Note: the PDK is modified. The flow below ran on IHP SG13G2 with a modified .lib file, in which the cells' delays, pin capacitances and power were randomly rescaled. The results are therefore not those of the original IHP SG13G2. The other PDK files (.lef, .gds, wire RC) are unchanged.

[config.mk]
export PLATFORM = ihp-sg13g2
export DESIGN_NAME = imem_port_arbiter
export DESIGN_NICKNAME = d
export VERILOG_FILES = /design/src/rtl/imem_pkg.sv /design/src/rtl/imem_addr_check.sv /design/src/rtl/imem_port_arbiter.sv
export SDC_FILE = /design/constraint.sdc
export NUM_CORES = 1
export LEC_CHECK = 0
export BUFFER_PORTS_ARGS = -buffer_cell sg13g2_buf_2
export CAP_MARGIN = 20
export CORE_UTILIZATION = 35
export DETAILED_ROUTE_END_ITERATION = 10
export GPL_TIMING_DRIVEN = 1
export LIB_FILES = /design/modified/sg13g2_stdcell_typ_1p20V_25C.lib
export PLACE_DENSITY_LB_ADDON = 0.08
export SLEW_MARGIN = 15
export SYNTH_ARGS = -nofsm -noshare
export SYNTH_HDL_FRONTEND = slang
export SYNTH_SLANG_ARGS = --single-unit
[constraint.sdc]
create_clock -name clk -period 2.06 [get_ports clk]
set_input_delay 0.515 -clock clk [delete_from_list [all_inputs] [get_ports clk]]
set_output_delay 0.515 -clock clk [all_outputs]
set_load 0.05 [all_outputs]
[src/rtl/imem_pkg.sv]
`default_nettype none
// ============================================================================
// Module      : imem_pkg
// Description : Shared constants and types for the instruction-memory
//               subsystem. The default geometry is also used by the memory
//               array and by the core.
// Revision    : 1.0 - initial release
// ============================================================================
package imem_pkg;

    // ADDI x0, x0, 0: returned in place of a fetch that could not be served
    localparam logic [31:0] NOP_INSN = 32'h0000_0013;

    // Default memory geometry
    localparam int IMEM_DEPTH  = 24581;
    localparam int IMEM_ADDR_W = 15;

    // Which requester the registered response belongs to
    typedef enum logic [1:0] {
        OWN_NONE  = 2'd0,
        OWN_FETCH = 2'd1,
        OWN_DATA  = 2'd2
    } owner_e;

endpackage : imem_pkg
`default_nettype wire

[src/rtl/imem_addr_check.sv]
`default_nettype none
// ============================================================================
// Module      : imem_addr_check
// Description : Combinational byte-address to word-index conversion with
//               alignment and range checking.
//   addr  in  32      byte address
//   index out ADDR_W  word index (addr >> 2, truncated)
//   bad   out 1       misaligned, upper bits set, or index >= DEPTH
// Revision    : 1.0 - initial release
// ============================================================================
module imem_addr_check #(
    parameter int ADDR_W = 15,
    parameter int DEPTH  = 24581
) (
    input  logic [31:0]       addr,
    output logic [ADDR_W-1:0] index,
    output logic              bad
);

    logic w_misaligned;
    logic w_upper_set;
    logic w_past_end;

    assign index        = addr[ADDR_W+1:2];
    assign w_misaligned = (addr[1:0] != 2'b00);
    // Any set bit above the index field would alias onto a lower word
    assign w_upper_set  = ((addr >> (ADDR_W + 2)) != 32'd0);
    assign w_past_end   = (32'(index) >= 32'(DEPTH));
    assign bad          = w_misaligned | w_upper_set | w_past_end;

endmodule : imem_addr_check
`default_nettype wire

[src/rtl/imem_port_arbiter.sv]
`default_nettype none
// ============================================================================
// Module      : imem_port_arbiter
// Description : Shares the single-port synchronous-read instruction memory
//               between the fetch port and the data port. One grant per
//               cycle, response routed back one cycle later, fetch
//               starvation bounded by a data-grant streak counter. Bad
//               addresses never reach the array and return an error.
//   clk, rst_n                       clock, async active-low reset
//   f_req/f_addr -> f_gnt            fetch request / accept
//   f_rvalid/f_rdata/f_err           fetch response
//   d_req/d_we/d_addr/d_wdata->d_gnt data request / accept
//   d_rvalid/d_rdata/d_err           data response / write ack
//   m_en/m_we/m_addr/m_wdata/m_rdata memory array port
// Revision    : 1.0 - initial release
// ============================================================================
module imem_port_arbiter
    import imem_pkg::*;
#(
    parameter int ADDR_W      = IMEM_ADDR_W,
    parameter int DEPTH       = IMEM_DEPTH,
    parameter int MAX_DSTREAK = 4
) (
    input  logic              clk,
    input  logic              rst_n,
    // fetch port
    input  logic              f_req,
    input  logic [31:0]       f_addr,
    output logic              f_gnt,
    output logic              f_rvalid,
    output logic [31:0]       f_rdata,
    output logic              f_err,
    // data port
    input  logic              d_req,
    input  logic              d_we,
    input  logic [31:0]       d_addr,
    input  logic [31:0]       d_wdata,
    output logic              d_gnt,
    output logic              d_rvalid,
    output logic [31:0]       d_rdata,
    output logic              d_err,
    // memory port
    output logic              m_en,
    output logic              m_we,
    output logic [ADDR_W-1:0] m_addr,
    output logic [31:0]       m_wdata,
    input  logic [31:0]       m_rdata
);

    localparam logic [3:0] c_max_streak = 4'(MAX_DSTREAK);

    logic [ADDR_W-1:0] w_f_index;
    logic [ADDR_W-1:0] w_d_index;
    logic              w_f_bad;
    logic              w_d_bad;
    logic              w_f_turn;
    logic              w_any_gnt;
    logic              w_gnt_bad;
    logic [ADDR_W-1:0] w_gnt_index;

    logic [3:0]        r_streak;
    owner_e            r_owner;
    logic              r_was_write;
    logic              r_was_bad;

    imem_addr_check #(
        .ADDR_W (ADDR_W),
        .DEPTH  (DEPTH)
    ) u_f_check (
        .addr   (f_addr),
        .index  (w_f_index),
        .bad    (w_f_bad)
    );

    imem_addr_check #(
        .ADDR_W (ADDR_W),
        .DEPTH  (DEPTH)
    ) u_d_check (
        .addr   (d_addr),
        .index  (w_d_index),
        .bad    (w_d_bad)
    );

    // ------------------------------------------------------------------
    // Arbitration: data has priority until fetch has watched MAX_DSTREAK
    // data grants go by, then fetch takes one slot.
    // ------------------------------------------------------------------
    assign w_f_turn    = f_req && (r_streak == c_max_streak);
    assign d_gnt       = d_req && !w_f_turn;
    assign f_gnt       = f_req && !d_gnt;
    assign w_any_gnt   = f_gnt || d_gnt;
    assign w_gnt_bad   = f_gnt ? w_f_bad : w_d_bad;
    assign w_gnt_index = f_gnt ? w_f_index : w_d_index;

    // Bad requests are still granted (so the requester gets an error
    // response) but never enable the array, which suppresses writes.
    assign m_en    = w_any_gnt && !w_gnt_bad;
    assign m_we    = m_en && d_gnt && d_we;
    assign m_addr  = m_en ? w_gnt_index : '0;
    assign m_wdata = m_en ? d_wdata : 32'd0;

    // ------------------------------------------------------------------
    // Streak counter and response tracking
    // ------------------------------------------------------------------
    always_ff @(posedge clk or negedge rst_n) begin
        if (!rst_n) begin
            r_streak    <= 4'd0;
            r_owner     <= OWN_NONE;
            r_was_write <= 1'b0;
            r_was_bad   <= 1'b0;
        end else begin
            if (!f_req || f_gnt) begin
                r_streak <= 4'd0;
            end else if (d_gnt && (r_streak < c_max_streak)) begin
                r_streak <= r_streak + 4'd1;
            end

            if (f_gnt) begin
                r_owner <= OWN_FETCH;
            end else if (d_gnt) begin
                r_owner <= OWN_DATA;
            end else begin
                r_owner <= OWN_NONE;
            end
            r_was_write <= d_gnt && d_we;
            r_was_bad   <= w_any_gnt && w_gnt_bad;
        end
    end

    // ------------------------------------------------------------------
    // Response routing; m_rdata is valid this cycle for last cycle's grant
    // ------------------------------------------------------------------
    always_comb begin
        f_rvalid = (r_owner == OWN_FETCH);
        f_err    = f_rvalid && r_was_bad;
        f_rdata  = 32'd0;
        if (f_rvalid) begin
            f_rdata = r_was_bad ? NOP_INSN : m_rdata;
        end

        d_rvalid = (r_owner == OWN_DATA);
        d_err    = d_rvalid && r_was_bad;
        d_rdata  = 32'd0;
        if (d_rvalid && !r_was_bad && !r_was_write) begin
            d_rdata = m_rdata;
        end
    end

endmodule : imem_port_arbiter
`default_nettype wire

[ihp-sg13g2_excerpts/config.mk]
# Some lines of ihp-sg13g2/config.mk
# The design's config.mk overrides what is set with ?=.
export DONT_USE_CELLS += \
sg13g2_lgcp_1 \
sg13g2_sighold \
sg13g2_slgcp_1 \
sg13g2_dfrbp_2
export CORE_MARGIN ?= 17.5
export PLACE_DENSITY ?= 0.65
export MIN_ROUTING_LAYER    ?= Metal2
export MAX_ROUTING_LAYER    ?= Metal5
[ihp-sg13g2_excerpts/tech.lef]
# Some lines of ihp-sg13g2/lef/sg13g2_tech.lef
LAYER Metal1
  TYPE ROUTING ;
  DIRECTION HORIZONTAL ;
  PITCH 0.42 ;
  WIDTH 0.16 ;
END Metal1
LAYER Metal2
  TYPE ROUTING ;
  DIRECTION VERTICAL ;
  PITCH 0.48 ;
  WIDTH 0.20 ;
END Metal2
LAYER Metal3
  TYPE ROUTING ;
  DIRECTION HORIZONTAL ;
  PITCH 0.42 ;
  WIDTH 0.20 ;
END Metal3
LAYER Metal4
  TYPE ROUTING ;
  DIRECTION VERTICAL ;
  PITCH 0.48 ;
  WIDTH 0.20 ;
END Metal4
LAYER Metal5
  TYPE ROUTING ;
  DIRECTION HORIZONTAL ;
  PITCH 0.42 ;
  WIDTH 0.20 ;
END Metal5
# Some lines of ihp-sg13g2/lef/sg13g2_stdcell.lef
SITE CoreSite
  CLASS CORE ;
  SIZE 0.48 BY 3.78 ;
END CoreSite
[ihp-sg13g2_excerpts/setRC.tcl]
# Some lines of ihp-sg13g2/setRC.tcl
# kohm/um and pF/um, for estimates until the routed wires are extracted.
set_layer_rc -layer Metal2 -resistance 2.53519E-03 -capacitance 1.69121E-04
set_layer_rc -layer Metal3 -resistance 1.54329E-03 -capacitance 1.82832E-04
set_layer_rc -layer Metal4 -resistance 6.31424E-04 -capacitance 1.66454E-04
set_layer_rc -layer Metal5 -resistance 6.84051E-04 -capacitance 8.57431E-05
set_wire_rc -signal -resistance 2.07259E-03 -capacitance 1.73072E-04
set_wire_rc -clock -resistance 2.48603E-03 -capacitance 1.44812E-04
[ihp-sg13g2_excerpts/modified/cells.lib]
/* modified .lib: these are not the original PDK's values */
/* Excerpt of the modified library that the flow read. Cells: for some kinds of gate, the type with
   the most instances after synthesis (run 1). Some cells of the worst setup path after layout (run
   1) are included. Delay tables are given for some arcs of that path, cut to the rows and columns
   near its slews and loads. Further tables are examples, with their first few index points only.
   Everything else is left out. */
/* /design/modified/sg13g2_stdcell_typ_1p20V_25C.lib (modified) */
library (sg13g2_stdcell_typ_1p20V_25C) {
  delay_model : table_lookup;
  capacitive_load_unit (1,pf);
  leakage_power_unit : "1pW";
  time_unit : "1ns";
  voltage_unit : "1V";
  nom_voltage : 1.2;
  power_lut_template (POWER_7x7ds1) {
    variable_1 : input_transition_time;
    variable_2 : total_output_net_capacitance;
  }
  lu_table_template (TIMING_DELAY_7x7ds1) {
    variable_1 : input_net_transition;
    variable_2 : total_output_net_capacitance;
  }
  power_lut_template (passive_POWER_7x1ds1) {
    variable_1 : input_transition_time;
  }
  cell (sg13g2_a21oi_2) {
    area : 14.5152;
    cell_leakage_power : 130.499;
    pin (Y) {
      direction : "output";
      function : "!((A1*A2)+B1)";
      timing () {
        related_pin : "A1";
        timing_sense : negative_unate;
        timing_type : combinational;
        cell_rise (TIMING_DELAY_7x7ds1) {
          index_1 ("0.0186, 0.0966, 0.174");
          index_2 ("0.001, 0.0468");
          values ( \
            "0.0337245, 0.141031", \
            "0.0531653, 0.166605", \
            "0.0633893, 0.188037" \
          );
        }
      }
      internal_power () {
        related_pin : "B1";
        rise_power (POWER_7x7ds1) {
          index_1 ("0.0186, 0.0966, 0.174");
          index_2 ("0.001, 0.0468, 0.078");
          values ( \
            "0.00237328, 0.00291926, 0.00287476", \
            "0.00236594, 0.0026831, 0.00265482", \
            "0.00261649, 0.00255228, 0.00263098" \
          );
        }
      }
    }
    pin (A1) {
      direction : "input";
      capacitance : 0.00523174;
    }
    pin (A2) {
      direction : "input";
      capacitance : 0.00547225;
    }
    pin (B1) {
      direction : "input";
      capacitance : 0.0050761;
    }
  }
  cell (sg13g2_and2_1) {
    area : 9.072;
    cell_leakage_power : 86.6943;
    pin (X) {
      direction : "output";
      function : "(A*B)";
      timing () {
        related_pin : "A";
        timing_sense : positive_unate;
        timing_type : combinational;
        cell_rise (TIMING_DELAY_7x7ds1) {
          index_1 ("0.0186, 0.0966");
          index_2 ("0.001, 0.0234");
          values ( \
            "0.0696124, 0.141836", \
            "0.103412, 0.176657" \
          );
        }
      }
      internal_power () {
        related_pin : "B";
        rise_power (POWER_7x7ds1) {
          index_1 ("0.0186, 0.0966, 0.174");
          index_2 ("0.001, 0.0234, 0.039");
          values ( \
            "0.00468831, 0.00492977, 0.00493118", \
            "0.00454039, 0.00475655, 0.00481435", \
            "0.00451345, 0.00469363, 0.00471449" \
          );
        }
      }
    }
    pin (A) {
      direction : "input";
      capacitance : 0.00284767;
    }
    pin (B) {
      direction : "input";
      capacitance : 0.00284045;
    }
  }
  cell (sg13g2_buf_1) {
    area : 7.2576;
    cell_leakage_power : 88.2536;
    pin (X) {
      direction : "output";
      function : "A";
    }
    pin (A) {
      direction : "input";
      capacitance : 0.00228602;
    }
  }
  cell (sg13g2_buf_4) {
    area : 14.5152;
    pin (X) {
      direction : "output";
      function : "A";
      timing () {
        related_pin : "A";
        timing_sense : positive_unate;
        timing_type : combinational;
        cell_fall (TIMING_DELAY_7x7ds1) {
          index_1 ("0.0186, 0.0966, 0.174");
          index_2 ("0.001, 0.0936");
          values ( \
            "0.0424623, 0.0861193", \
            "0.0678947, 0.112237", \
            "0.084677, 0.130438" \
          );
        }
      }
    }
    pin (A) {
      direction : "input";
      capacitance : 0.00373917;
    }
  }
  cell (sg13g2_dfrbpq_1) {
    area : 48.9888;
    cell_leakage_power : 484.99;
    pin (Q) {
      direction : "output";
      function : "IQ";
      timing () {
        related_pin : "CLK";
        timing_sense : non_unate;
        timing_type : rising_edge;
        cell_rise (TIMING_DELAY_7x7ds1) {
          index_1 ("0.0186, 0.0966, 0.174");
          index_2 ("0.001, 0.0234, 0.039");
          values ( \
            "0.0969134, 0.137365, 0.164221", \
            "0.120207, 0.161015, 0.187943", \
            "0.136122, 0.176855, 0.203776" \
          );
        }
      }
    }
    pin (CLK) {
      direction : "input";
      capacitance : 0.00249271;
      internal_power () {
        rise_power (passive_POWER_7x1ds1) {
          index_1 ("0.0186, 0.0966");
          values ( \
            "0.0055234, 0.00533025" \
          );
        }
      }
    }
    pin (D) {
      direction : "input";
      capacitance : 0.00127766;
    }
    pin (RESET_B) {
      direction : "input";
      capacitance : 0.00457799;
    }
    ff (IQ,IQN) {
      clear : "RESET_B'";
      clocked_on : "CLK";
      next_state : "D";
    }
  }
  cell (sg13g2_inv_1) {
    area : 5.4432;
    cell_leakage_power : 45.9923;
    pin (Y) {
      direction : "output";
      function : "!(A)";
      timing () {
        related_pin : "A";
        timing_sense : negative_unate;
        timing_type : combinational;
        cell_rise (TIMING_DELAY_7x7ds1) {
          index_1 ("0.0186, 0.0966, 0.174");
          index_2 ("0.001, 0.0234, 0.039");
          values ( \
            "0.0111049, 0.0458443, 0.069194", \
            "0.02151, 0.0687847, 0.0930647", \
            "0.026708, 0.0869562, 0.114068" \
          );
        }
      }
    }
    pin (A) {
      direction : "input";
      capacitance : 0.00266673;
    }
  }
  cell (sg13g2_nand2_1) {
    area : 7.2576;
    cell_leakage_power : 63.3716;
    pin (Y) {
      direction : "output";
      function : "!(A*B)";
    }
    pin (A) {
      direction : "input";
      capacitance : 0.00256848;
    }
    pin (B) {
      direction : "input";
      capacitance : 0.00265053;
    }
  }
  cell (sg13g2_nand3_1) {
    area : 9.072;
    pin (Y) {
      direction : "output";
      function : "!(A*B*C)";
      timing () {
        related_pin : "B";
        timing_sense : negative_unate;
        timing_type : combinational;
        cell_fall (TIMING_DELAY_7x7ds1) {
          index_1 ("0.0186, 0.0966, 0.174");
          index_2 ("0.001, 0.0234");
          values ( \
            "0.0458507, 0.162233", \
            "0.0681988, 0.191836", \
            "0.0829357, 0.218965" \
          );
        }
      }
    }
    pin (A) {
      direction : "input";
      capacitance : 0.002563;
    }
    pin (B) {
      direction : "input";
      capacitance : 0.00267845;
    }
    pin (C) {
      direction : "input";
      capacitance : 0.00265146;
    }
  }
  cell (sg13g2_nor2_1) {
    area : 7.2576;
    cell_leakage_power : 45.6079;
    pin (Y) {
      direction : "output";
      function : "!(A+B)";
    }
    pin (A) {
      direction : "input";
      capacitance : 0.00294946;
    }
    pin (B) {
      direction : "input";
      capacitance : 0.00283149;
    }
  }
  cell (sg13g2_nor4_2) {
    area : 21.7728;
    pin (Y) {
      direction : "output";
      function : "!(A+B+C+D)";
      timing () {
        related_pin : "A";
        timing_sense : negative_unate;
        timing_type : combinational;
        cell_rise (TIMING_DELAY_7x7ds1) {
          index_1 ("0.0966, 0.174, 0.3294");
          index_2 ("0.001, 0.0468");
          values ( \
            "0.131194, 0.395635", \
            "0.147181, 0.414388", \
            "0.1689, 0.447335" \
          );
        }
      }
    }
    pin (A) {
      direction : "input";
      capacitance : 0.00558611;
    }
    pin (B) {
      direction : "input";
      capacitance : 0.00554565;
    }
    pin (C) {
      direction : "input";
      capacitance : 0.0055019;
    }
    pin (D) {
      direction : "input";
      capacitance : 0.00536795;
    }
  }
  cell (sg13g2_o21ai_1) {
    area : 9.072;
    cell_leakage_power : 77.2504;
    pin (Y) {
      direction : "output";
      function : "!((A1+A2)*B1)";
      timing () {
        related_pin : "A1";
        timing_sense : negative_unate;
        timing_type : combinational;
        cell_rise (TIMING_DELAY_7x7ds1) {
          index_1 ("0.0186, 0.0966");
          index_2 ("0.001, 0.0234");
          values ( \
            "0.0528048, 0.176665", \
            "0.0753252, 0.202265" \
          );
        }
      }
    }
    pin (A1) {
      direction : "input";
      capacitance : 0.00407958;
    }
    pin (A2) {
      direction : "input";
      capacitance : 0.00404213;
    }
    pin (B1) {
      direction : "input";
      capacitance : 0.00388365;
    }
  }
  cell (sg13g2_or2_1) {
    area : 9.072;
    cell_leakage_power : 104.554;
    pin (X) {
      direction : "output";
      function : "(A+B)";
      timing () {
        related_pin : "A";
        timing_sense : positive_unate;
        timing_type : combinational;
        cell_rise (TIMING_DELAY_7x7ds1) {
          index_1 ("0.0186, 0.0966");
          index_2 ("0.001, 0.0234, 0.039");
          values ( \
            "0.0512937, 0.11133, 0.150854", \
            "0.0851127, 0.145625, 0.185198" \
          );
        }
      }
    }
    pin (A) {
      direction : "input";
      capacitance : 0.00259219;
    }
    pin (B) {
      direction : "input";
      capacitance : 0.00241198;
    }
  }
  cell (sg13g2_xnor2_1) {
    area : 14.5152;
    cell_leakage_power : 95.4358;
    pin (Y) {
      direction : "output";
      function : "!(A^B)";
      timing () {
        related_pin : "A";
        timing_sense : non_unate;
        timing_type : combinational;
        cell_rise (TIMING_DELAY_7x7ds1) {
          index_1 ("0.0186, 0.0966");
          index_2 ("0.001, 0.0234");
          values ( \
            "0.0527642, 0.180823", \
            "0.0794797, 0.212026" \
          );
        }
      }
    }
    pin (A) {
      direction : "input";
      capacitance : 0.00747698;
    }
    pin (B) {
      direction : "input";
      capacitance : 0.00676745;
    }
  }
}
The following results are with the modified .lib, not the original.
# Cells and area after synthesis (run 1), for the excerpt's cell types
# synth_cell_usage
lib_cell,count,area_um2
and2_1,64,580.6
nand2_1,39,283.0
a21oi_2,30,435.5
nand3_1,20,181.4
buf_1,17,123.4
nor2_1,17,123.4
dfrbpq_1,8,391.9
buf_4,6,87.1
o21ai_1,6,54.4
nor4_2,4,87.1
or2_1,2,18.1
inv_1,2,10.9
xnor2_1,1,14.5
other types (11),57,587.9
all cells,273,2979.2

# Worst setup path after layout (run 1), arc by arc
# Extracted parasitics: loads include the wires, and delays are computed at the effective capacitance, not at the whole load.
# layout_path_start
path_kind,in2out
input_arrival_ns,0.5150
# layout_path_arcs
lib_cell,arc,edge_in_out,input_wire_delay_ns,input_slew_ns,fanout,load_pF,arc_delay_ns
buf_2,A -> X,fall -> fall,0.0001,0.0002,1,0.0038,0.0382
nor4_1,A -> Y,fall -> rise,0.0000,0.0129,1,0.0046,0.1511
nand4_1,B -> Y,rise -> fall,0.0000,0.1305,1,0.0069,0.1335
nor4_2,A -> Y,fall -> rise,0.0000,0.1041,2,0.0086,0.1764
buf_1,A -> X,rise -> rise,0.0001,0.1265,1,0.0034,0.0667
nand3_1,B -> Y,rise -> fall,0.0000,0.0190,1,0.0040,0.0616
buf_4,A -> X,fall -> fall,0.0000,0.0584,7,0.0277,0.0679
buf_1,A -> X,fall -> fall,0.0002,0.0243,7,0.0444,0.1066
a21oi_2,A1 -> Y,fall -> rise,0.0002,0.0965,1,0.0059,0.0652
buf_2,A -> X,rise -> rise,0.0000,0.0420,1,0.0534,0.0994
# layout_path_end
arrival_time_ns,1.4832
required_ns,1.5450
setup_slack_ns,0.0618

The following results are with the modified .lib, not the original.
==> reports/qor_table.md, run 1 <==
| Quantity | This run |
|:---|:---|
| Outcome | finished, final reports clean |
| Fraction of layout instances using a drive strength above 1 | 55.1% |
| Detailed-route vias per instance | 5.13 |
| Number of instances in the placed design | 534 |
| Total power per unit cell area | 66.1 nW/um^2 |
| Buffer depth of the longest clock path | 2 |
| Startpoint Class | input pin |
| Synthesized area divided by synthesized cell count | 10.9 um^2 |
| Pins over their fanout limit | 0 |
| Instance count of the mapped netlist | 273 |
| Fmax achieved | 500 MHz |
| Port Buffers | 251 |
| Starting density of the core | 35.8% |
| Via count | 2784 |
| Global routing Metal2 resource utilization | 25.6% |
| Average wire length per cell after detail routing | 25.2 um |
| Maximum fanout encountered on the critical timing path | 7 |
| DR DRC count | 0 |
| H-Tree Level Count | 1 |
| Placed standard-cell area | 5310 um^2 |
| Net count after synthesis | 406 |
| Final instance count without filler cells | 543 |
| Clock tree from TritonCTS | done |
| TNS Setup | 0 ns |
| Metal3 capacity usage during global routing | 17.7% |
| Area of all placed cells without fillers | 5410 um^2 |
| Share of the clock period used by the worst path after layout | 97.0% |
| Worst slew margin relative to its limit | 87.3% |
| Net switching power | 0.165 mW |
| Total global-route track usage | 10.6% |
| Hold-fix buffers, CTS | 0 |
| Cell Rows | 24 |
| Worst EP arrival | 1.48 ns |
| # diodes | 0 |
| CP Capture Type | primary output |
| Count of routing violations after the opening detailed-route iteration | 192 |
| Register area | 392 um^2 |
| Peak supply drop | 0.000520 V |
| Register-to-register setup slack | 1.14 ns |
| Worst clock skew on the final layout | 0.000592 ns |
| Slowest stage delay, CP | 0.18 ns |
| Total power after layout | 0.358 mW |
| Clk network pwr share | 15.8% |
| Width of the chip | 127 um |
| Net switching share of the total power | 46.1% |
| Combinational cell fraction of total power | 53.3% |
| Hold Path Class | reg2reg |
| Final setup violation count | 0 |
| Setup CP Type | in2out |
| Int Pwr | 0.193 mW |
| Placed wire-length estimate after detailed placement | 12.2 mm |
| Height of the die | 127 um |
| Via count of the first global-routing pass | 2728 |
| Worst-skew pair later-pin latency | 0.10 ns |
| Maximum number of pins on one net before global-route repair | 9 |
| Placeable Area | 8320 um^2 |
| Post-synthesis sequential area ratio | 13.2% |
| Number of clock sinks seen by CTS | 8 |
| Area added between synthesis and finish | 81.6% |
| Worst Max-Slew Pin Slew | 0.319 ns |
| First-pass GRT wire length | 19.0 mm |
| Data required time of the worst path | 1.54 ns |
| Top-Level Pins | 252 |
| Wirelength, routed | 13.7 mm |
| Multi-input logic area | 2330 um^2 |
| Full die area | 16200 um^2 |
| Final critical-path required period | 2.00 ns |
| Cell chosen for the clock root | sg13g2_buf_4 |
| Syn Std Cell Area | 2980 um^2 |
| Library cells used by synthesis | 24 |
| Remaining global-route overflow | 0 |
| Ordered cell list for the critical path | buf_2 > nor4_1 > nand4_1 > nor4_2 > buf_1 > nand3_1 > buf_4 > buf_1 > a21oi_2 > buf_2 |
| Busiest grt layer | Metal2 |
| Number of tap cells inserted | 0 |
| Number of storage elements in the synthesis netlist | 8 |
| Sequential share of power | 31.0% |
| Antenna violations before repair | 0 |
| Number of hold violations in the final report | 0 |
| Metal4 demand-to-capacity share in global routing | 0% |
| DRT Pass-1 Iters | 4 |
| Global placer's final weighted congestion | 0.614 |
| Total clock buffers created by CTS | 3 |
| Synthesis Warnings | 1 |
| Worst path slowest cell | sg13g2_nor4_2 |
| Reported leakage power | 130 nW |
| Number of nets in the layout | 678 |
| Share of the core filled with cells in the final layout | 65.1% |
| Filler cell count | 473 |
| Remaining number of nets flagged by the antenna check after routing | 0 |
| Max-slew violations | 0 |
| Number of max-cap violations | 0 |
| Clock-pin slew reported for the worst setup and hold paths after clock tree synthesis | 0.02 ns |
[synth_stat cells]
| cell | n | area [um^2] |
|---|---|---|
| sg13g2_xor2_1 | 1 | 14.5 |
| sg13g2_buf_4 | 6 | 87.1 |
| sg13g2_buf_1 | 17 | 123 |
| sg13g2_inv_1 | 2 | 10.9 |
| sg13g2_and4_1 | 2 | 29.0 |
| sg13g2_nor4_2 | 4 | 87.1 |
| sg13g2_nand2_2 | 1 | 10.9 |
| sg13g2_nor2_1 | 17 | 123 |
| sg13g2_nor4_1 | 7 | 76.2 |
| sg13g2_a21oi_1 | 17 | 154 |
| sg13g2_nand2_1 | 39 | 283 |
| sg13g2_buf_2 | 4 | 36.3 |
| sg13g2_dfrbpq_1 | 8 | 392 |
| sg13g2_o21ai_1 | 6 | 54.4 |
| sg13g2_and2_1 | 64 | 581 |
| sg13g2_nand4_1 | 16 | 174 |
| sg13g2_xnor2_1 | 1 | 14.5 |
| sg13g2_nand3_1 | 20 | 181 |
| sg13g2_nand2b_1 | 2 | 18.1 |
| sg13g2_nor2b_1 | 3 | 27.2 |
| sg13g2_nor3_1 | 1 | 9.07 |
| sg13g2_or2_1 | 2 | 18.1 |
| sg13g2_a21oi_2 | 30 | 435 |
| sg13g2_and3_1 | 3 | 38.1 |
[stage by stage]
stage          worst slack [ns]  hold WS [ns]
2_1_floorplan             0.106         0.192
6_report                 0.0617         0.213
3_5_place_dp             0.0608         0.204
3_3_place_gp             0.0842         0.200
4_1_cts                  0.0547         0.209
5_1_grt                 -0.0140         0.227
[per-layer routing]
metal	vias to the layer above	routed length, um
Metal4	0	252
Metal1	1479	-
Metal2	1251	6630
Metal5	-	0
Metal3	54	6780
[timing repair]
item	CTS	global route
resized for setup	0	4
endpoints found under the setup margin	0	29
setup buffers	0	6
[worst max-delay path, delay by kind of cell]
kind,cells,cell delay [ns]
buffers and inverters,5,0.39
AOI/OAI and AO/OA,1,0.07
and+or+nand+nor,4,0.52
[sequential cells by signal, summed over array words and instances, names as in the netlist]
name,cells
r_was_write,1
r_owner,2
r_was_bad,1
r_streak,4
[logic make-up after synthesis]
logic type / count (synthesis) / synth area share [%]
and+or+nand+nor: 181 / 55.6
buffers and inverters: 29 / 8.65
DFF: 8 / 13.2
xor gates and xnor gates: 2 / 0.974
AOI/OAI and AO/OA: 53 / 21.6
[placed cells by master (no fill, tap or decap), drive strengths merged]
cell type  instances
nor4              11
and4               2
xnor2              1
inv                2
xor2               1
dfrbpq             8
and2              64
nor2              17
o21ai              6
nand3             20
nor3               1
buf              297
and3               3
nand2b             2
nand2             40
a21oi             47
nor2b              3
or2                2
nand4             16
[power groups by stage]
| stage | registers [mW] | clock network (mW) | logic [mW] |
|---|---|---|---|
| 5_1_grt | 0.111 | 0.0666 | 0.207 |
| 4_1_cts | 0.111 | 0.0585 | 0.189 |
| 3_3_place_gp | 0.111 | 0 | 0.184 |
| 2_1_floorplan | 0.111 | 0 | 0.0964 |
| 3_5_place_dp | 0.111 | 0 | 0.188 |
| 6_report | 0.111 | 0.0564 | 0.190 |
[final cells by class]
class	count	area share (%)
clock buffers	3	0.805
inverters	2	0.201
multi-input cells	236	43.1
flip-flops and latches	8	7.24
repair buffers	294	48.7
[path summary, 6_finish.rpt]
path	start	end	cells after the start
hold reg to reg	r_streak[2]$_DFFE_PN0P_	r_streak[2]$_DFFE_PN0P_	2
hold / removal	r_streak[2]$_DFFE_PN0P_	r_streak[2]$_DFFE_PN0P_	2
setup / recovery	d_addr[31]	m_wdata[16]	10
setup reg to reg	r_streak[0]$_DFFE_PN0P_	r_was_bad$_DFF_PN0_	7
min in group asynchronous	rst_n	r_streak[0]$_DFFE_PN0P_	1
max in group asynchronous	rst_n	r_streak[2]$_DFFE_PN0P_	1
Note: power is estimated with default switching activity, not from simulation.
==> run 2, diff against run 1 <==
--- a/config.mk
+++ b/config.mk
@@ -7,6 +7,7 @@
 export LEC_CHECK = 0
 export BUFFER_PORTS_ARGS = -buffer_cell sg13g2_buf_2
 export CAP_MARGIN = 20
+export CORE_MARGIN = 20
 export CORE_UTILIZATION = 35
 export DETAILED_ROUTE_END_ITERATION = 10
 export GPL_TIMING_DRIVEN = 1
The following results are with the modified .lib, not the original.
==> run 2 against run 1 <==
Compared with the run above:
- clock skew about the same
- non-clock buffer count rose by 1
- utilization up 2.9 points
- setup slack improved by 0.022 ns
- register-to-register slack worse by 0.07 ns
- final cell count increased by 0.18%
- fmax rose by 1.1%
- total power is essentially flat
- worst hold slack got worse by 0.0018 ns
- critical path depth decreased by 1
- final area up 0.17%
==> reports/qor_table.md, run 2 (synthesis gave the netlist of run 1 again) <==
| Quantity | This run |
|:---|:---|
| Final critical-path required period | 1.98 ns |
| Data required time of the worst path | 1.54 ns |
| Number of clock sinks seen by CTS | 8 |
| Reported leakage power | 117 nW |
| Fmax achieved | 506 MHz |
| Startpoint Class | input pin |
| Min-Delay Path Depth | 2 |
| Setup CP Type | in2out |
| Setup repair after global routing missed its margin | false |
| Hold_sp | r_streak[2]$_DFFE_PN0P_ |
| Antenna violations before repair | 0 |
| Slowest stage delay, CP | 0.16 ns |
| Total power per unit cell area | 65.9 nW/um^2 |
| Wirelength, routed | 14.4 mm |
| Height of the die | 132 um |
| Clock-pin slew reported for the worst setup and hold paths after clock tree synthesis | 0.02 ns |
| Share of the clock period used by the worst path after layout | 95.9% |
| Most common cell after layout, fill and taps aside | sg13g2_buf_2 |
| CP Capture Type | primary output |
| H-Tree Level Count | 1 |
| Max-slew violations | 0 |
| Placed wire-length estimate after detailed placement | 13.1 mm |
| Port Buffers | 251 |
| Register-to-register setup slack | 1.07 ns |
| Reg-to-Reg Start | r_streak[0]$_DFFE_PN0P_ |
| Hold Path Class | reg2reg |
| # diodes | 0 |
| Global placer's final weighted congestion | 0.629 |
| Detailed-route vias per instance | 4.97 |
| Worst-skew pair later-pin latency | 0.10 ns |
| Worst Max-Slew Pin Slew | 0.295 ns |
| Remaining global-route overflow | 0 |
| Placeable Area | 7970 um^2 |
| First-pass GRT wire length | 19.9 mm |
| Starting density of the core | 37.4% |
| DR DRC count | 0 |
| Buffer depth of the longest clock path | 2 |
| Hold Crit Endpoint | r_streak[2]$_DFFE_PN0P_ |
| Worst path slowest cell | sg13g2_nor4_2 |
| Final setup violation count | 0 |
| Worst clock skew on the final layout | 0.000591 ns |
| Worst EP arrival | 1.46 ns |
| Cell Rows | 23 |
| Via count of the first global-routing pass | 2772 |
| Flip-flop count of the largest register, all copies and words added | 4 |
| Number of tap cells inserted | 0 |
| Peak supply drop | 0.000337 V |
| Clock tree from TritonCTS | done |
| Destination of the worst register-to-register timing path | r_was_bad$_DFF_PN0_ |
| Ordered cell list for the critical path | buf_2 > nor4_1 > nand4_1 > nor4_2 > buf_2 > buf_2 > nand4_1 > a21oi_1 > buf_2 |
| Top-Level Pins | 252 |
| Area added between synthesis and finish | 81.9% |
| Number of max-cap violations | 0 |
| Hold-fix buffers, CTS | 0 |
| Buffering stage count on the worst path with inverters included | 4 |
| Maximum fanout encountered on the critical timing path | 8 |
| DRT Pass-1 Iters | 4 |
| Fraction of layout instances using a drive strength above 1 | 54.8% |
| TNS Setup | 0 ns |
| Cell count of the worst reg-to-reg path | 7 |
| Commonest non-fill, non-tap cells in the layout | 256 x sg13g2_buf_2, 64 x sg13g2_and2_1, 39 x sg13g2_nand2_1 |
| Via count | 2701 |
| Most common cell type on the critical path | sg13g2_buf_2 |
| Top Family by Delay on Critical Path | simple AND/OR/NAND/NOR gates |
| Maximum number of pins on one net before global-route repair | 9 |
| Cell chosen for the clock root | sg13g2_buf_4 |
| Worst slack after detailed placement | 0.0778 ns |
| Width of the chip | 132 um |
| Number of nets in the layout | 679 |
| Total clock buffers created by CTS | 3 |
| Worst slew margin relative to its limit | 88.2% |
| Pins over their fanout limit | 0 |
| Outcome | finished, final reports clean |
| Remaining number of nets flagged by the antenna check after routing | 0 |
| Largest registers | r_streak x4, r_owner x2 |
| Full die area | 17500 um^2 |
| Total global-route track usage | 10.4% |
| Average wire length per cell after detail routing | 26.6 um |
| Number of hold violations in the final report | 0 |
| Count of routing violations after the opening detailed-route iteration | 166 |
| Largest register by flop count | r_streak |
| Final worst setup slack | 0.0838 ns |
## run 2: cell count changes in the layout (fill, tap and decap cells not counted)
cell and change:
sg13g2_buf_1 +2, sg13g2_buf_8 +1, sg13g2_buf_4 -2
## run 2: worst max path at each step
stage          cells past startpoint  slack, ns          to        from
2_1_floorplan                      7       0.11  m_addr[10]  f_addr[19]
3_3_place_gp                       8       0.09  m_wdata[1]  f_addr[19]
3_5_place_dp                       8       0.08  m_wdata[1]  f_addr[19]
4_1_cts                            8       0.07  m_wdata[1]  f_addr[19]
5_1_grt                            9      0.005   m_addr[2]  f_addr[14]
6_report                           9       0.08  m_addr[12]  d_addr[25]
## run 2: worst reg2reg max path: stages, from the launching register on
cell and delay, ns:
sg13g2_dfrbpq_1 0.13, sg13g2_or2_1 0.11, sg13g2_o21ai_1 0.10, sg13g2_nand2_1 0.16
sg13g2_nand3_1 0.06, sg13g2_buf_1 0.10, sg13g2_buf_1 0.11, sg13g2_and3_1 0.14
## run 2: layout make-up
cell class	count	area [um^2]
Clock buffer	3	43.5
Inverter	2	10.9
Timing Repair Buffer	295	2640
Multi-Input combinational cell	236	2330
Sequential cell	8	392
Fill cell	468	2550
## run 2: power by group
group          switching, mW  total (mW)  internal, mW
Combinational          0.132       0.191        0.0586
Clock                 0.0285      0.0556        0.0271
Sequential           0.00295       0.111         0.108
Total                  0.164       0.357         0.193
## run 2: routing by layer
layer   track usage (%)  vias up  routed length, um
Metal5                0        -                  0
Metal3             18.0       35               7170
Metal1                -     1480                  -
Metal2             24.4     1186               7110
Metal4           0.0269        0                172
## run 2: per-stage QoR
step | instances | utilization, % | hold WS [ns] | power, mW | instance area [um^2]
floorplan | 273 | - | 0.192 | 0.207 | 2980
global placement | 540 | 67.1 | 0.202 | 0.295 | 5350
detailed placement | 540 | 67.1 | 0.205 | 0.300 | 5350
CTS | 543 | 67.7 | 0.209 | 0.357 | 5390
global route | 544 | 68.0 | 0.226 | 0.380 | 5420
finish | 544 | 68.0 | 0.211 | 0.357 | 5420
## run 2: repair_timing
item,4_1_cts,5_1_grt
setup buffers,0,1
gates resized for setup,0,4
endpoints found under the setup margin,0,14
==> run 3, diff against run 2 <==
--- a/config.mk
+++ b/config.mk
@@ -8,7 +8,7 @@
 export BUFFER_PORTS_ARGS = -buffer_cell sg13g2_buf_2
 export CAP_MARGIN = 20
 export CORE_MARGIN = 20
-export CORE_UTILIZATION = 35
+export CORE_UTILIZATION = 32
 export DETAILED_ROUTE_END_ITERATION = 10
 export GPL_TIMING_DRIVEN = 1
 export LIB_FILES = /design/modified/sg13g2_stdcell_typ_1p20V_25C.lib
==> constraint.sdc (replaced) <==
create_clock -name clk -period 1.8 [get_ports clk]
set_input_delay 0.45 -clock clk [delete_from_list [all_inputs] [get_ports clk]]
set_output_delay 0.45 -clock clk [all_outputs]
set_load 0.05 [all_outputs]
The following results are with the modified .lib, not the original.
==> run 3 against run 2 <==
Compared with the run above:
- the run now ends with negative setup slack unresolved
- combinational power increased by 19%
- utilization increased by 6.3 points
- sequential share of layout area decreased by 1.2 points
- largest cell class unchanged
- largest power group unchanged
==> reports/qor_table.md, run 3 (synthesis gave the netlist of run 1 again) <==
| Quantity | This run |
|:---|:---|
| Clock-pin slew reported for the worst setup and hold paths after clock tree synthesis | 0.02 ns |
| Top-Level Pins | 252 |
| Number of hold violations in the final report | 0 |
| Slowest stage delay, CP | 0.19 ns |
| Pins over their fanout limit | 0 |
| Remaining number of nets flagged by the antenna check after routing | 0 |
| Cell chosen for the clock root | sg13g2_buf_4 |
| Final worst setup slack | -0.0387 ns |
| Flip-flop count of the largest register, all copies and words added | 4 |
| Int Pwr | 0.224 mW |
| Number of gates on the worst path with buffers counted | 9 |
| Worst slew margin relative to its limit | 88.7% |
| Starting density of the core | 34.2% |
| Fraction of layout instances using a drive strength above 1 | 59.3% |
| Max-slew violations | 0 |
| Cell count of the worst reg-to-reg path | 7 |
| Failing checks | negative setup slack |
| Remaining global-route overflow | 0 |
| DR DRC count | 0 |
| Area added between synthesis and finish | 117% |
| Outcome | complete, but fails checks |
| Setup repair after global routing missed its margin | true |
| H-Tree Level Count | 1 |
| Total global-route track usage | 9.96% |
| Largest register by flop count | r_streak |
| Total power per unit cell area | 64.5 nW/um^2 |
| Worst EP arrival | 1.39 ns |
| Worst slack after detailed placement | -0.0522 ns |
| Worst-skew pair later-pin latency | 0.11 ns |
| Number of tap cells inserted | 0 |
| Ordered cell list for the critical path | buf_2 > nor4_2 > and4_1 > and4_1 > nand2_2 > buf_2 > buf_8 > a21oi_2 > buf_8 |
| Maximum number of pins on one net before global-route repair | 9 |
| Net switching share of the total power | 46.3% |
| CP Capture Type | primary output |
| Peak supply drop | 0.000780 V |
| Height of the die | 136 um |
| Wirelength, routed | 15.6 mm |
| Reported leakage power | 136 nW |
| Sequential share of power | 30.3% |
| Area of all placed cells without fillers | 6470 um^2 |
| Largest registers | r_streak x4, r_owner x2 |
| Placed standard-cell area | 5500 um^2 |
| Number of max-cap violations | 0 |
| Clock tree from TritonCTS | done |
| Full die area | 18600 um^2 |
| Share of the core filled with cells in the final layout | 74.3% |
| Maximum fanout encountered on the critical timing path | 8 |
| Cell Rows | 24 |
| Top Family by Delay on Critical Path | simple AND/OR/NAND/NOR gates |
| Commonest non-fill, non-tap cells in the layout | 208 x sg13g2_buf_2, 64 x sg13g2_and2_1, 54 x sg13g2_buf_8 |
| Worst clock skew on the final layout | 0.00144 ns |
| Clk network pwr share | 15.4% |
| Via count | 2857 |
| # diodes | 0 |
| Min-Delay Path Depth | 2 |
| Detailed-route vias per instance | 5.19 |
| Via count of the first global-routing pass | 2804 |
| Number of clock sinks seen by CTS | 8 |
| Net switching power | 0.193 mW |
| Worst Max-Slew Pin Slew | 0.283 ns |
| Combinational cell fraction of total power | 54.3% |
| First-pass GRT wire length | 20.1 mm |
| Fmax achieved | 544 MHz |
| Setup CP Type | in2out |
| Buffer depth of the longest clock path | 2 |
| Global placer's final weighted congestion | 0.630 |
| Share of the clock period used by the worst path after layout | 102% |
| Number of nets in the layout | 686 |
| Antenna violations before repair | 0 |
| Width of the chip | 136 um |
| Most common cell after layout, fill and taps aside | sg13g2_buf_2 |
| Port Buffers | 251 |
| Worst path slowest cell | sg13g2_and4_1 |
| Count of routing violations after the opening detailed-route iteration | 134 |
| TNS Setup | -0.679 ns |
| Placed wire-length estimate after detailed placement | 13.1 mm |
| Total clock buffers created by CTS | 3 |
| Startpoint Class | input pin |
| Hold Path Class | reg2reg |
| Final critical-path required period | 1.84 ns |
| Buffering stage count on the worst path with inverters included | 4 |
| Hold-fix buffers, CTS | 0 |
| Final setup violation count | 39 |
| Placeable Area | 8710 um^2 |
| Average wire length per cell after detail routing | 28.2 um |
| Data required time of the worst path | 1.35 ns |
| DRT Pass-1 Iters | 4 |
run 3: per-stage QoR:
step                      power, mW  hold slack [ns]  cells
final                         0.417            0.210    551
after global placement        0.340            0.206    542
after CTS                     0.412            0.210    547
after global routing          0.446            0.236    551
after floorplan               0.238            0.192    273
after detailed placement      0.345            0.206    542
run 3: tightest hold or removal path: stages, from the launching register on:
cell and delay [ns]:
sg13g2_dfrbpq_1 0.12, sg13g2_nand2_1 0.03, sg13g2_a21oi_1 0.04
run 3: worst paths after layout:
check,startpoint,end,slack [ns]
min reg2reg,r_streak[2]$_DFFE_PN0P_,r_streak[2]$_DFFE_PN0P_,0.21
max in group asynchronous,rst_n,r_was_bad$_DFF_PN0_,1.29
max,f_addr[19],m_wdata[29],-0.04
max reg2reg,r_streak[0]$_DFFE_PN0P_,r_was_bad$_DFF_PN0_,0.85
min in group asynchronous,rst_n,r_streak[3]$_DFFE_PN0P_,0.49
min,r_streak[2]$_DFFE_PN0P_,r_streak[2]$_DFFE_PN0P_,0.21
run 3: area by class of cell:
type / count / area [um^2]
repair buffers: 302 / 3590
clock buffers: 3 / 43.5
multi-input cells: 236 / 2440
inverters: 2 / 10.9
flip-flops and latches: 8 / 392
fillers: 450 / 2240
run 3: timing repair:
| item | in CTS | in global routing |
|---|---|---|
| pin swaps | 10 | 47 |
| setup buffers | 2 | 5 |
| endpoints found under the setup margin | 45 | 48 |
| gates resized for setup | 28 | 89 |
| hold endpoints to repair | 0 | 0 |
run 3: power groups by stage:
| stage | Clock, mW | Combinational [mW] | Sequential (mW) |
|---|---|---|---|
| 2_1_floorplan | 0 | 0.111 | 0.127 |
| 3_3_place_gp | 0 | 0.213 | 0.127 |
| 3_5_place_dp | 0 | 0.218 | 0.127 |
| 4_1_cts | 0.0669 | 0.219 | 0.127 |
| 5_1_grt | 0.0738 | 0.245 | 0.127 |
| 6_report | 0.0642 | 0.227 | 0.126 |
run 3: metal layers:
layer	global-route usage (%)	wire, um	vias to the layer above
Metal1	-	-	1498
Metal2	23.6	7780	1276
Metal3	16.9	7320	83
Metal4	0	464	0
Metal5	0	0	-
